File: src/rtl/period_meter.sv
// Measures period and high time of a slow periodic input in clk_in cycles,
// with a sticky loss-of-signal timeout.
module period_meter #(
   parameter int unsigned CNT_WIDTH      = 32,
   parameter int unsigned TIMEOUT_CYCLES = 100000000,
   parameter int unsigned SYNC_STAGES    = 2
) (
   input  logic                 clk_in,
   input  logic                 reset,
   input  logic                 sig_in,
   input  logic                 enable,
   output logic [CNT_WIDTH-1:0] period_out,
   output logic [CNT_WIDTH-1:0] high_out,
   output logic                 valid,
   output logic                 timeout,
   output logic                 measuring
);

   typedef enum logic [1:0] {IDLE, ARM, MEAS} state_t;

   localparam logic [CNT_WIDTH-1:0] CNT_ONE   = CNT_WIDTH'(1);
   localparam logic [CNT_WIDTH-1:0] CNT_LIMIT = CNT_WIDTH'(TIMEOUT_CYCLES);

   logic [SYNC_STAGES-1:0] sync_q;
   logic                   s_sync;
   logic                   s_prev;
   logic                   rise;
   logic                   fall;

   state_t                 state_q, state_d;
   logic [CNT_WIDTH-1:0]   cnt_q, cnt_d;
   logic [CNT_WIDTH-1:0]   hi_cap_q, hi_cap_d;
   logic [CNT_WIDTH-1:0]   period_d, high_d;
   logic                   valid_d, timeout_d;

   assign s_sync    = sync_q[SYNC_STAGES-1];
   assign rise      = s_sync & ~s_prev;
   assign fall      = ~s_sync & s_prev;
   assign measuring = (state_q == MEAS);

   always_ff @(posedge clk_in or negedge reset) begin
      if (!reset) begin
         sync_q     <= '0;
         s_prev     <= 1'b0;
         state_q    <= IDLE;
         cnt_q      <= '0;
         hi_cap_q   <= '0;
         period_out <= '0;
         high_out   <= '0;
         valid      <= 1'b0;
         timeout    <= 1'b0;
      end else begin
         sync_q     <= {sync_q[SYNC_STAGES-2:0], sig_in};
         s_prev     <= s_sync;
         state_q    <= state_d;
         cnt_q      <= cnt_d;
         hi_cap_q   <= hi_cap_d;
         period_out <= period_d;
         high_out   <= high_d;
         valid      <= valid_d;
         timeout    <= timeout_d;
      end
   end

   // A rise is checked before the limit so a period equal to the limit still measures.
   always_comb begin
      state_d   = state_q;
      cnt_d     = cnt_q;
      hi_cap_d  = hi_cap_q;
      period_d  = period_out;
      high_d    = high_out;
      valid_d   = 1'b0;
      timeout_d = timeout;

      if (!enable) begin
         state_d = IDLE;
         cnt_d   = '0;
      end else begin
         case (state_q)
            IDLE: begin
               cnt_d   = '0;
               state_d = ARM;
            end
            ARM: begin
               if (rise) begin
                  cnt_d    = CNT_ONE;
                  hi_cap_d = '0;
                  state_d  = MEAS;
               end else if (cnt_q >= CNT_LIMIT) begin
                  timeout_d = 1'b1;
                  cnt_d     = '0;
               end else begin
                  cnt_d = cnt_q + CNT_ONE;
               end
            end
            MEAS: begin
               if (rise) begin
                  period_d  = cnt_q;
                  high_d    = hi_cap_q;
                  valid_d   = 1'b1;
                  timeout_d = 1'b0;
                  cnt_d     = CNT_ONE;
                  hi_cap_d  = '0;
               end else if (cnt_q >= CNT_LIMIT) begin
                  timeout_d = 1'b1;
                  cnt_d     = '0;
                  state_d   = ARM;
               end else begin
                  cnt_d = cnt_q + CNT_ONE;
                  if (fall) begin
                     hi_cap_d = cnt_q;
                  end
               end
            end
            default: begin
               state_d = IDLE;
               cnt_d   = '0;
            end
         endcase
      end
   end

endmodule

File: config.mk
export PLATFORM = ihp-sg13g2
export DESIGN_NAME = period_meter
export DESIGN_NICKNAME = d
export VERILOG_FILES = /design/src/rtl/period_meter.sv
export SDC_FILE = /design/constraint.sdc
export NUM_CORES = 1
export LEC_CHECK = 0
export BUFFER_PORTS_ARGS = -buffer_cell sg13g2_buf_4
export CAP_MARGIN = 20
export CORE_ASPECT_RATIO = 1.75
export CORE_MARGIN = 18
export CORE_UTILIZATION = 40
export DETAILED_ROUTE_END_ITERATION = 10
export GPL_ROUTABILITY_DRIVEN = 0
export MAX_ROUTING_LAYER = Metal4
export PLACE_DENSITY = 0.69
export SETUP_SLACK_MARGIN = 0.15
export SYNTH_ARGS = -nofsm -noshare
export SYNTH_HDL_FRONTEND = slang
export SYNTH_SLANG_ARGS = --single-unit
File: constraint.sdc
create_clock -name clk_in -period 1.42 [get_ports clk_in]
set_input_delay 0.142 -clock clk_in [delete_from_list [all_inputs] [get_ports clk_in]]
set_output_delay 0.142 -clock clk_in [all_outputs]
set_load 0.01 [all_outputs]
==> results of run 1 <==
## registers in the layout, summed over array words and instances (netlist names)
| signal | cells |
|---|---|
| sync_q | 2 |
| period_out | 27 |
| state_q | 2 |
| hi_cap_q | 27 |
| cnt_q | 27 |
| valid | 1 |
| timeout | 1 |
| high_out | 27 |
| s_prev | 1 |
## stage by stage
step / total power (uW) / TNS (ns) / hold slack (ns) / cells
finish: 9230 / 0 / 0.197 / 616
global route: 9460 / -0.194 / 0.204 / 616
CTS: 9220 / 0 / 0.198 / 587
detailed placement: 4570 / -0.223 / 0.190 / 509
global placement: 4570 / 0 / 0.187 / 509
floorplan: 4490 / 0 / 0.174 / 394
## power by group through the flow
stage	clock, uW	sequential, uW	combinational, uW
after floorplan	0	4450	48.9
after global placement	0	4440	123
after detailed placement	0	4440	126
after CTS	4680	4410	136
after global routing	4860	4410	192
final	4640	4410	179
## repair_timing
action / in CTS / in global routing
pin swaps: 11 / 35
endpoints found under the hold margin: 6 / 0
setup endpoints to repair: 98 / 67
setup buffers: 13 / 29
hold buffers: 3 / 0
resized for setup: 25 / 62
## cells by family (layout without fill, tap and decap cells)
family | after synthesis | count (layout) | share of synthesized area
XOR/XNOR | 24 | 24 | 0.0391
AND/OR/NAND/NOR | 110 | 110 | 0.122
other | 1 | 10 | 0.000814
multiplexers | 54 | 54 | 0.110
flip-flops | 115 | 115 | 0.632
buffers and inverters | 38 | 260 | 0.0381
AO/OA/AOI/OAI | 43 | 43 | 0.0580
## worst register-to-register path, stage delays in order, from the launching register on
cell and delay [ns]:
dfrbpq_1 0.18, nand4_1 0.16, a221oi_1 0.23, o21ai_1 0.11, o21ai_1 0.12, buf_1 0.10
buf_2 0.09, buf_2 0.09, a21o_1 0.10
## how the worst max path moves through the flow
stage / end / depth (start not counted) / startpoint / slack [ns]
global route: hi_cap_q[0] / 8 / cnt_q[13] / -0.03
CTS: timeout / 7 / cnt_q[16] / 0.14
finish: hi_cap_q[0] / 8 / cnt_q[16] / 0.1
detailed placement: hi_cap_q[9] / 8 / cnt_q[24] / -0.03
global placement: hi_cap_q[7] / 8 / cnt_q[24] / 0.001
floorplan: hi_cap_q[19] / 7 / cnt_q[13] / 0.15
## cell usage after synthesis (3+ instances only)
master,count,share of area
a21o_1,29,0.041
a21oi_1,5,0.0051
a221oi_1,4,0.0065
and3_1,26,0.037
buf_1,13,0.011
buf_2,10,0.010
buf_8,3,0.0079
dfrbpq_1,115,0.63
inv_1,10,0.0061
mux2_1,53,0.11
nand2_1,14,0.011
nand3_1,13,0.013
nand4_1,10,0.012
nor2_1,28,0.023
nor3_1,4,0.0041
nor4_1,3,0.0037
o21ai_1,5,0.0051
xnor2_1,8,0.013
xor2_1,16,0.026
## routing by layer
layer	GRT usage	wire length (um)	up-vias
Metal5	-	0	-
Metal4	0.00195	554	0
Metal3	0.0897	6500	81
Metal2	0.178	9960	1644
Metal1	-	-	1889
## layout make-up
cell class | count | area share
Inverter | 10 | 0.00445
Tie cell | 10 | 0.00574
Multi-Input combinational cell | 231 | 0.241
Clock inverter | 13 | 0.00559
Sequential cell | 115 | 0.446
Clock buffer | 49 | 0.119
Timing Repair Buffer | 188 | 0.178
==> key figures, run 1 <==
Run status
  – Status: complete, but fails checks
  – Failing checks: max-fanout violations

STA
  – Final hold vios: 0
  – Worst Tran Pin Value: 0.227 ns
  – Setup slack after layout: 0.0984 ns
  – Fmax: 757 MHz
  – Max-slew violation count: 0
  – Clock skew: about 0.0049 ns
  – RSZ-0062 raised after global routing: true
  – Slew HR: 0.910
  – Min Clock Period, post-route: 1.32 ns
  – Crit share post-route: 0.931
  – Max-fanout violation count: 1
  – Final setup violation count: 0

Worst setup path
  – RR Startpoint: cnt_q[16]
  – CP Capture Type: register
  – Critical Path AT: 1.57 ns
  – CP Cell Sequence: nand4_1, a221oi_1, o21ai_1, o21ai_1, buf_1, buf_2, buf_2, a21o_1
  – CP top delay family: compound AO/OA/AOI/OAI gates
  – Flop2flop setup slack: 0.1 ns
  – WS Path Type: reg -> reg
  – Reg2reg end: hi_cap_q[0]
  – Crit path max-delay cell type: a221oi_1
  – CP Buf/Inv Count: 3
  – Max stage delay on crit path: 0.23 ns
  – Critical path launch point type: register
  – Critical path required time: roughly 1.7 ns
  – Max FO, Critical Path: 4
  – Worst r2r path cells: 8

Final layout
  – Design Area, Final: 12700 um2
  – P&R area growth vs syn: 42.0%
  – Most frequent cells in the layout: dfrbpq_1, buf_1, buf_4, mux2_1, buf_8
  – Register area: around 5600 um2
  – Leading cell type in the layout, fill and taps excluded: dfrbpq_1
  – Core Util, Final: 0.584
  – Final #Nets: ~610
  – FILL cells: 1043
  – Multi-input logic area: 3050 um2
  – Proportion of layout cells with a drive suffix above 1: 0.313
  – # diodes: 0

Detailed routing
  – Initial drt markers: roughly 130
  – DRC: 0
  – Drt pass-1 iters: 4
  – Detail Route Antenna Nets: 0
  – Vias per cell: 5.87
  – Routed via count: 3614
  – Routed Wire Length: approximately 17000 um
  – DR WL/cell: 27.6 um

Yosys
  – Syn Area/Cell: between 20 and 25 um2
  – Ys Warns: 1
  – Synth cell types: 29
  – Syn Inst Count: 385
  – Post-synthesis register bit count: 115
  – Ys flop type: dfrbpq_1
  – Register area share after synthesis: 0.632
  – Post-Synthesis Cell Area: 8910 um2

Power
  – Sw frac: 0.150
  – Clock share of power: 0.503
  – NetSw: 1390 uW
  – Power share of the sequential group: 0.478
  – VDD IR-drop max: around 7.8 mV
  – Logic pwr share: 0.019
  – P_leak: 0.682 uW
  – Int Power: around 7800 uW
  – Pwr/cell area: 729 nW/um2

Min path
  – Hold path depth: 0
  – Min-delay worst type: reg -> reg
  – Hold Startpoint: sync_q[0]
  – Hold Crit Endpoint: sync_q[1]

Clock tree
  – Clock buffer depth: 3
  – Clk pin slew, worst setup/hold paths: 0.02 ns
  – TritonCTS sink count: 115
  – CTS HTree Levels: 5
  – CTS tree: built
  – TritonCTS Buffers: 49
  – Worst-Skew Late Latency: 0.36 ns
  – Root Buffer: buf_8

Global route
  – Initial antenna violation count: 0
  – GRT Total Usage: 0.0897
  – Global-route wire length before repair: 25300 um
  – GRT overflow: 0
  – Pin count of the biggest net entering global routing: 17
  – Vias in the first global route: roughly 3700

Placed design
  – Placement Cell Area: 10200 um2
  – Post-DP HPWL: 11900 um
  – Place WS: -0.0303 ns
  – I/O Buffers: 60

Die
  – Cell Rows: 51
  – Die width: 149 um
  – I/O pin cnt: 71
  – Well Taps: 0
  – Die Y: roughly 230 um
  – Die area: 34700 um2
  – Initial Util: 0.412
  – Core region area: 21700 um2

Run
  – Max_cap viols: 0
Power figures use the tool's default switching activity.
==> inputs of run 2 (changes only) <==
--- a/config.mk
+++ b/config.mk
@@ -9,11 +9,11 @@
 export CAP_MARGIN = 20
 export CORE_ASPECT_RATIO = 1.75
 export CORE_MARGIN = 18
-export CORE_UTILIZATION = 40
+export CORE_UTILIZATION = 55
 export DETAILED_ROUTE_END_ITERATION = 10
 export GPL_ROUTABILITY_DRIVEN = 0
 export MAX_ROUTING_LAYER = Metal4
-export PLACE_DENSITY = 0.69
+export PLACE_DENSITY = 0.81
 export SETUP_SLACK_MARGIN = 0.15
 export SYNTH_ARGS = -nofsm -noshare
 export SYNTH_HDL_FRONTEND = slang
==> run 2 against run 1 <==
  * The flow still finishes with violations (max-fanout violations)
  * Register-to-register slack worse by 0.02 ns
  * Utilization up 20 points
  * Final area down 1.3%
  * Total power up 0.18%
  * Final cell count down 0.97%
  * Die area down 22%
  * Clock power about the same
  * Sequential power about the same
  * First-iteration DRC count up 76%
  * Combinational power down 11%
  * Hold slack worse by 0.0069 ns
  * Via count up 4.8%
  * Critical path type unchanged
  * Largest power group unchanged
==> key figures, run 2 (same netlist as run 1, synthesis figures left out) <==
Min path
  – Min-delay worst type: reg -> reg

Detailed routing
  – Drt pass-1 iters: 4
  – Routed via count: 3788
  – Routed Wire Length: 18100 um
  – DR WL/cell: approximately 30 um
  – Vias per cell: 6.21
  – DRC: 0
  – Detail Route Antenna Nets: 0
  – Initial drt markers: 236

STA
  – Final setup violation count: 0
  – RSZ-0062 raised after global routing: true
  – Min Clock Period, post-route: 1.34 ns
  – Fmax: 747 MHz
  – Clock skew: 0.00926 ns
  – Worst Tran Pin Value: about 0.22 ns
  – Slew HR: 0.912
  – Max-fanout violation count: 1
  – Crit share post-route: 0.942
  – Final hold vios: 0
  – Max-slew violation count: 0

Die
  – Cell Rows: 44
  – Die area: 27000 um2
  – Die Y: 204 um
  – Core region area: between 15000 and 20000 um2
  – Well Taps: 0
  – Initial Util: 0.561
  – I/O pin cnt: 71
  – Die width: 132 um

Placed design
  – Post-DP HPWL: 11700 um
  – I/O Buffers: 60

Final layout
  – Leading cell type in the layout, fill and taps excluded: dfrbpq_1
  – Core Util, Final: 0.786
  – Proportion of layout cells with a drive suffix above 1: 0.285
  – P&R area growth vs syn: 40.2%
  – # diodes: 0
  – Final #Nets: 603
  – Most frequent cells in the layout: dfrbpq_1, buf_1, buf_4, mux2_1, buf_8

Power
  – P_leak: 0.346 uW
  – Pwr/cell area: 740 nW/um2
  – VDD IR-drop max: around 5.1 mV
  – Design Power: 9250 uW

Clock tree
  – Clk pin slew, worst setup/hold paths: 0.02 ns
  – CTS HTree Levels: 5
  – TritonCTS Buffers: 49
  – CTS tree: built
  – Clock buffer depth: 3
  – Root Buffer: buf_8
  – TritonCTS sink count: ~120
  – Worst-Skew Late Latency: 0.36 ns

Worst setup path
  – Critical path required time: between 1.5 and 2 ns
  – Critical path launch point type: register
  – Critical Path AT: around 1.6 ns
  – CP Capture Type: register
  – Max FO, Critical Path: 8
  – WS Path Type: reg -> reg

Run status
  – Status: complete, but fails checks
  – Failing checks: max-fanout violations

Global route
  – Vias in the first global route: around 3700
  – Global-route wire length before repair: 26500 um
  – GRT overflow: 0
  – Pin count of the biggest net entering global routing: 17
  – Initial antenna violation count: 0
  – GRT Total Usage: 0.124

Run
  – Max_cap viols: 0
[run 2: cell count changes in the layout (fill, tap and decap cells not counted), moves of 2 or more]
cell      change
dfrbpq_1      -4
dfrbpq_2      +4
nor2_2       -15
buf_8         +2
buf_16        -2
buf_2         -4
buf_4         -3
nor2_1       +15
[run 2: routing by layer]
| layer | vias to the layer above | GRT usage | wire length, um |
|---|---|---|---|
| Metal1 | 1868 | - | - |
| Metal2 | 1773 | 0.257 | 10400 |
| Metal3 | 147 | 0.110 | 6510 |
| Metal4 | 0 | 0.00976 | 1170 |
| Metal5 | - | - | 0 |
[run 2: through the flow]
step | hold slack, ns | TNS (ns) | cells | cell area [um2] | setup WS (ns)
2_1_floorplan | 0.174 | 0 | 394 | 8980 | 0.150
4_1_cts | 0.190 | 0 | 588 | 12100 | 0.145
3_5_place_dp | 0.184 | -0.687 | 508 | 10300 | -0.0409
5_1_grt | 0.194 | 0 | 610 | 12500 | 0.00483
6_report | 0.190 | 0 | 610 | 12500 | 0.0817
3_3_place_gp | 0.185 | 0 | 506 | 10300 | 0.0420
[run 2: final cells by class]
| type | instances | area [um2] |
|---|---|---|
| repair buffers | 182 | 2140 |
| clock inverters | 13 | 70.8 |
| inverters | 10 | 56.2 |
| multi-input cells | 231 | 2990 |
| tie cells | 10 | 72.6 |
| flip-flops and latches | 115 | 5660 |
| clock buffers | 49 | 1500 |
| fillers | 518 | 3400 |
[run 2: final timing paths]
| path | startpoint | to | slack, ns | cells past startpoint |
|---|---|---|---|---|
| max | cnt_q[13] | hi_cap_q[22] | 0.08 | 7 |
| min | sync_q[0] | sync_q[1] | 0.19 | 0 |
| max reg2reg | cnt_q[13] | hi_cap_q[22] | 0.08 | 7 |
| min reg2reg | sync_q[0] | sync_q[1] | 0.19 | 0 |
| max in group asynchronous | reset | period_out[10] | 0.54 | 4 |
| min in group asynchronous | reset | timeout | 0.37 | 2 |
[run 2: repair_timing]
item / CTS / global route
gates cloned: 0 / 0
hold endpoints to repair: 6 / 0
gates resized for setup: 15 / 45
pin swaps: 8 / 30
endpoints found under the setup margin: 102 / 93
hold buffers: 3 / 0
setup buffers: 15 / 22
[run 2: critical path, stage by stage (launching register included)]
cell      delay [ns]
dfrbpq_1        0.19
nand4_1         0.19
a221oi_1        0.22
o21ai_1         0.10
o21ai_1         0.17
buf_8           0.15
buf_16          0.08
a21o_1          0.10
[run 2: report_power, final]
group	switching, uW	total, uW	internal (uW)
Combinational	95.6	160	64.4
Sequential	7.53	4410	4400
Clock	1310	4670	3360
Total	1420	9250	7830
==> inputs of run 3 (changes only) <==
--- a/config.mk
+++ b/config.mk
@@ -5,15 +5,16 @@
 export SDC_FILE = /design/constraint.sdc
 export NUM_CORES = 1
 export LEC_CHECK = 0
-export BUFFER_PORTS_ARGS = -buffer_cell sg13g2_buf_4
+export BUFFER_PORTS_ARGS = -buffer_cell sg13g2_buf_1
 export CAP_MARGIN = 20
 export CORE_ASPECT_RATIO = 1.75
 export CORE_MARGIN = 18
-export CORE_UTILIZATION = 55
+export CORE_UTILIZATION = 57
+export CTS_BUF_LIST = sg13g2_buf_8
 export DETAILED_ROUTE_END_ITERATION = 10
 export GPL_ROUTABILITY_DRIVEN = 0
 export MAX_ROUTING_LAYER = Metal4
-export PLACE_DENSITY = 0.81
+export PLACE_DENSITY = 0.83
 export SETUP_SLACK_MARGIN = 0.15
 export SYNTH_ARGS = -nofsm -noshare
 export SYNTH_HDL_FRONTEND = slang
==> run 3 against run 2 <==
  * Critical endpoint is now hi_cap_q[15]
  * Via count rose by 2.1%
  * The run ends with max-fanout violations, negative setup slack unresolved
  * Die area fell by 2.7%
  * Setup slack worse by 0.19 ns
  * Clock power down 20%
  * Critical path type unchanged
  * Non-clock buffer count down 11
==> key figures, run 3 (same netlist as run 1, synthesis figures left out) <==
Power
  – Power share of the sequential group: 0.529
  – Pwr/cell area: 710 nW/um2
  – Int Power: 7020 uW
  – P_leak: about 0.33 uW
  – VDD IR-drop max: 6.88 mV
  – Design Power: 8330 uW
  – Clock share of power: 0.449
  – Logic pwr share: 0.022
  – Sw frac: 0.157
  – NetSw: 1310 uW

Worst setup path
  – Reg2reg end: hi_cap_q[15]
  – Worst r2r path cells: 9
  – CP Capture Type: register
  – Critical path launch point type: register
  – Critical Path AT: between 1.5 and 2 ns
  – WS Path Type: reg -> reg
  – Critical path required time: 1.60 ns
  – RR Startpoint: cnt_q[13]
  – Flop2flop setup slack: -0.11 ns
  – CP startpoint: cnt_q[13]
  – Max FO, Critical Path: 8

Global route
  – GRT overflow: 0
  – GRT Max-Usage Layer: Metal2
  – Metal4 usage: 0.0131
  – Vias in the first global route: 3754
  – Pin count of the biggest net entering global routing: 17
  – Global-route wire length before repair: 27300 um
  – Metal2 usage: 0.280
  – Routing usage on Metal3: 0.117
  – Initial antenna violation count: 0
  – GRT Total Usage: 0.134

STA
  – Final hold vios: 0
  – Crit share post-route: 1.08
  – Final setup violation count: between 50 and 60
  – Setup slack after layout: -0.108 ns
  – Max-slew violation count: 0
  – Worst hold slack: 0.135 ns
  – Worst Tran Pin Value: about 0.29 ns
  – Fmax: roughly 650 MHz
  – Clock skew: 0.00599 ns
  – Min Clock Period, post-route: 1.53 ns
  – Slew HR: 0.885
  – RSZ-0062 raised after global routing: true
  – Max-fanout violation count: 1

Min path
  – Hold Crit Endpoint: state_q[1]
  – Min-delay worst type: in -> reg
  – Hold path depth: 3
  – Hold Startpoint: enable

Detailed routing
  – Vias per cell: between 6 and 7
  – Routed Wire Length: 18700 um
  – DRC: 0
  – Routed via count: 3868
  – Detail Route Antenna Nets: 0
  – DR WL/cell: roughly 31 um
  – Drt pass-1 iters: 5
  – Initial drt markers: 325

Run
  – Max_cap viols: 0

Die
  – I/O pin cnt: approximately 70
  – Initial Util: 0.583
  – Die area: 26300 um2
  – Cell Rows: 43
  – Die Y: just over 200 um
  – Well Taps: 0
  – Die width: 131 um
  – Core region area: 15300 um2

Final layout
  – Leading cell type in the layout, fill and taps excluded: buf_1
  – Final #Nets: about 590
  – P&R area growth vs syn: 31.8%
  – Most frequent cells in the layout: buf_1, dfrbpq_1, buf_8, mux2_1, a21o_1
  – # diodes: 0
  – Fin cells: roughly 600
  – Proportion of layout cells with a drive suffix above 1: 0.224

Clock tree
  – CTS tree: built
  – TritonCTS Buffers: 49
  – TritonCTS sink count: 115
  – Clock buffer depth: 3
  – CTS HTree Levels: 5
  – Clk pin slew, worst setup/hold paths: 0.02 ns
  – Worst-Skew Late Latency: 0.30 ns
  – Root Buffer: buf_8

Run status
  – Status: complete, but fails checks
  – Failing checks: max-fanout violations, negative setup slack

Placed design
  – Placed insts: 508
  – Post-DP HPWL: around 11000 um
  – I/O Buffers: 60
run 3: how the worst max path moves through the flow:
stage                         to  slack (ns)  depth (start not counted)
finish              hi_cap_q[15]       -0.11                          9
global route        hi_cap_q[15]       -0.18                          9
CTS                  hi_cap_q[8]        0.07                          8
detailed placement  high_out[12]       -0.04                          8
global placement    hi_cap_q[14]        0.07                          7
floorplan           hi_cap_q[19]        0.15                          7
run 3: per-stage QoR:
stage                     worst slack [ns]  TNS (ns)  cell area [um2]   util
after detailed placement           -0.0419    -0.289             9800  0.641
after global routing                -0.181     -6.69            11700  0.768
final                               -0.108     -2.85            11700  0.768
after CTS                           0.0738         0            11300  0.741
after floorplan                      0.150         0             8980      -
after global placement              0.0729         0             9790  0.640
run 3: layer usage:
layer	up-vias	wire [um]
Metal2	1831	10600
Metal1	1848	-
Metal3	189	6870
Metal5	-	0
Metal4	0	1230
run 3: power groups by stage:
stage                     Clock, uW  Combinational, uW  Sequential (uW)
final                          3740                184             4410
after global routing           3910                197             4410
after CTS                      3730                146             4410
after detailed placement          0                122             4440
after global placement            0                117             4440
after floorplan                   0               48.9             4450
run 3: final cells by class:
class,instances,area (um2)
Inverter,10,56.2
Multi-Input combinational cell,231,3080
Sequential cell,115,5640
Clock buffer,49,1160
Tie cell,10,72.6
Clock inverter,13,70.8
Fill cell,511,3550
Timing Repair Buffer,171,1670
run 3: what timing repair did:
action / CTS / global route
setup endpoints to repair: 104 / 104
gates cloned: 0 / 0
setup buffers: 13 / 15
pin swaps: 16 / 39
hold buffers: 1 / 0
gates resized for setup: 40 / 46
hold endpoints to repair: 1 / 0
run 3: critical path: stages (launching register included):
cell and delay [ns]:
dfrbpq_1 0.18, nand4_1 0.14, buf_2 0.12, a221oi_1 0.24
o21ai_1 0.17, o21ai_1 0.14, buf_2 0.13, buf_8 0.10
buf_1 0.09, a21o_1 0.10
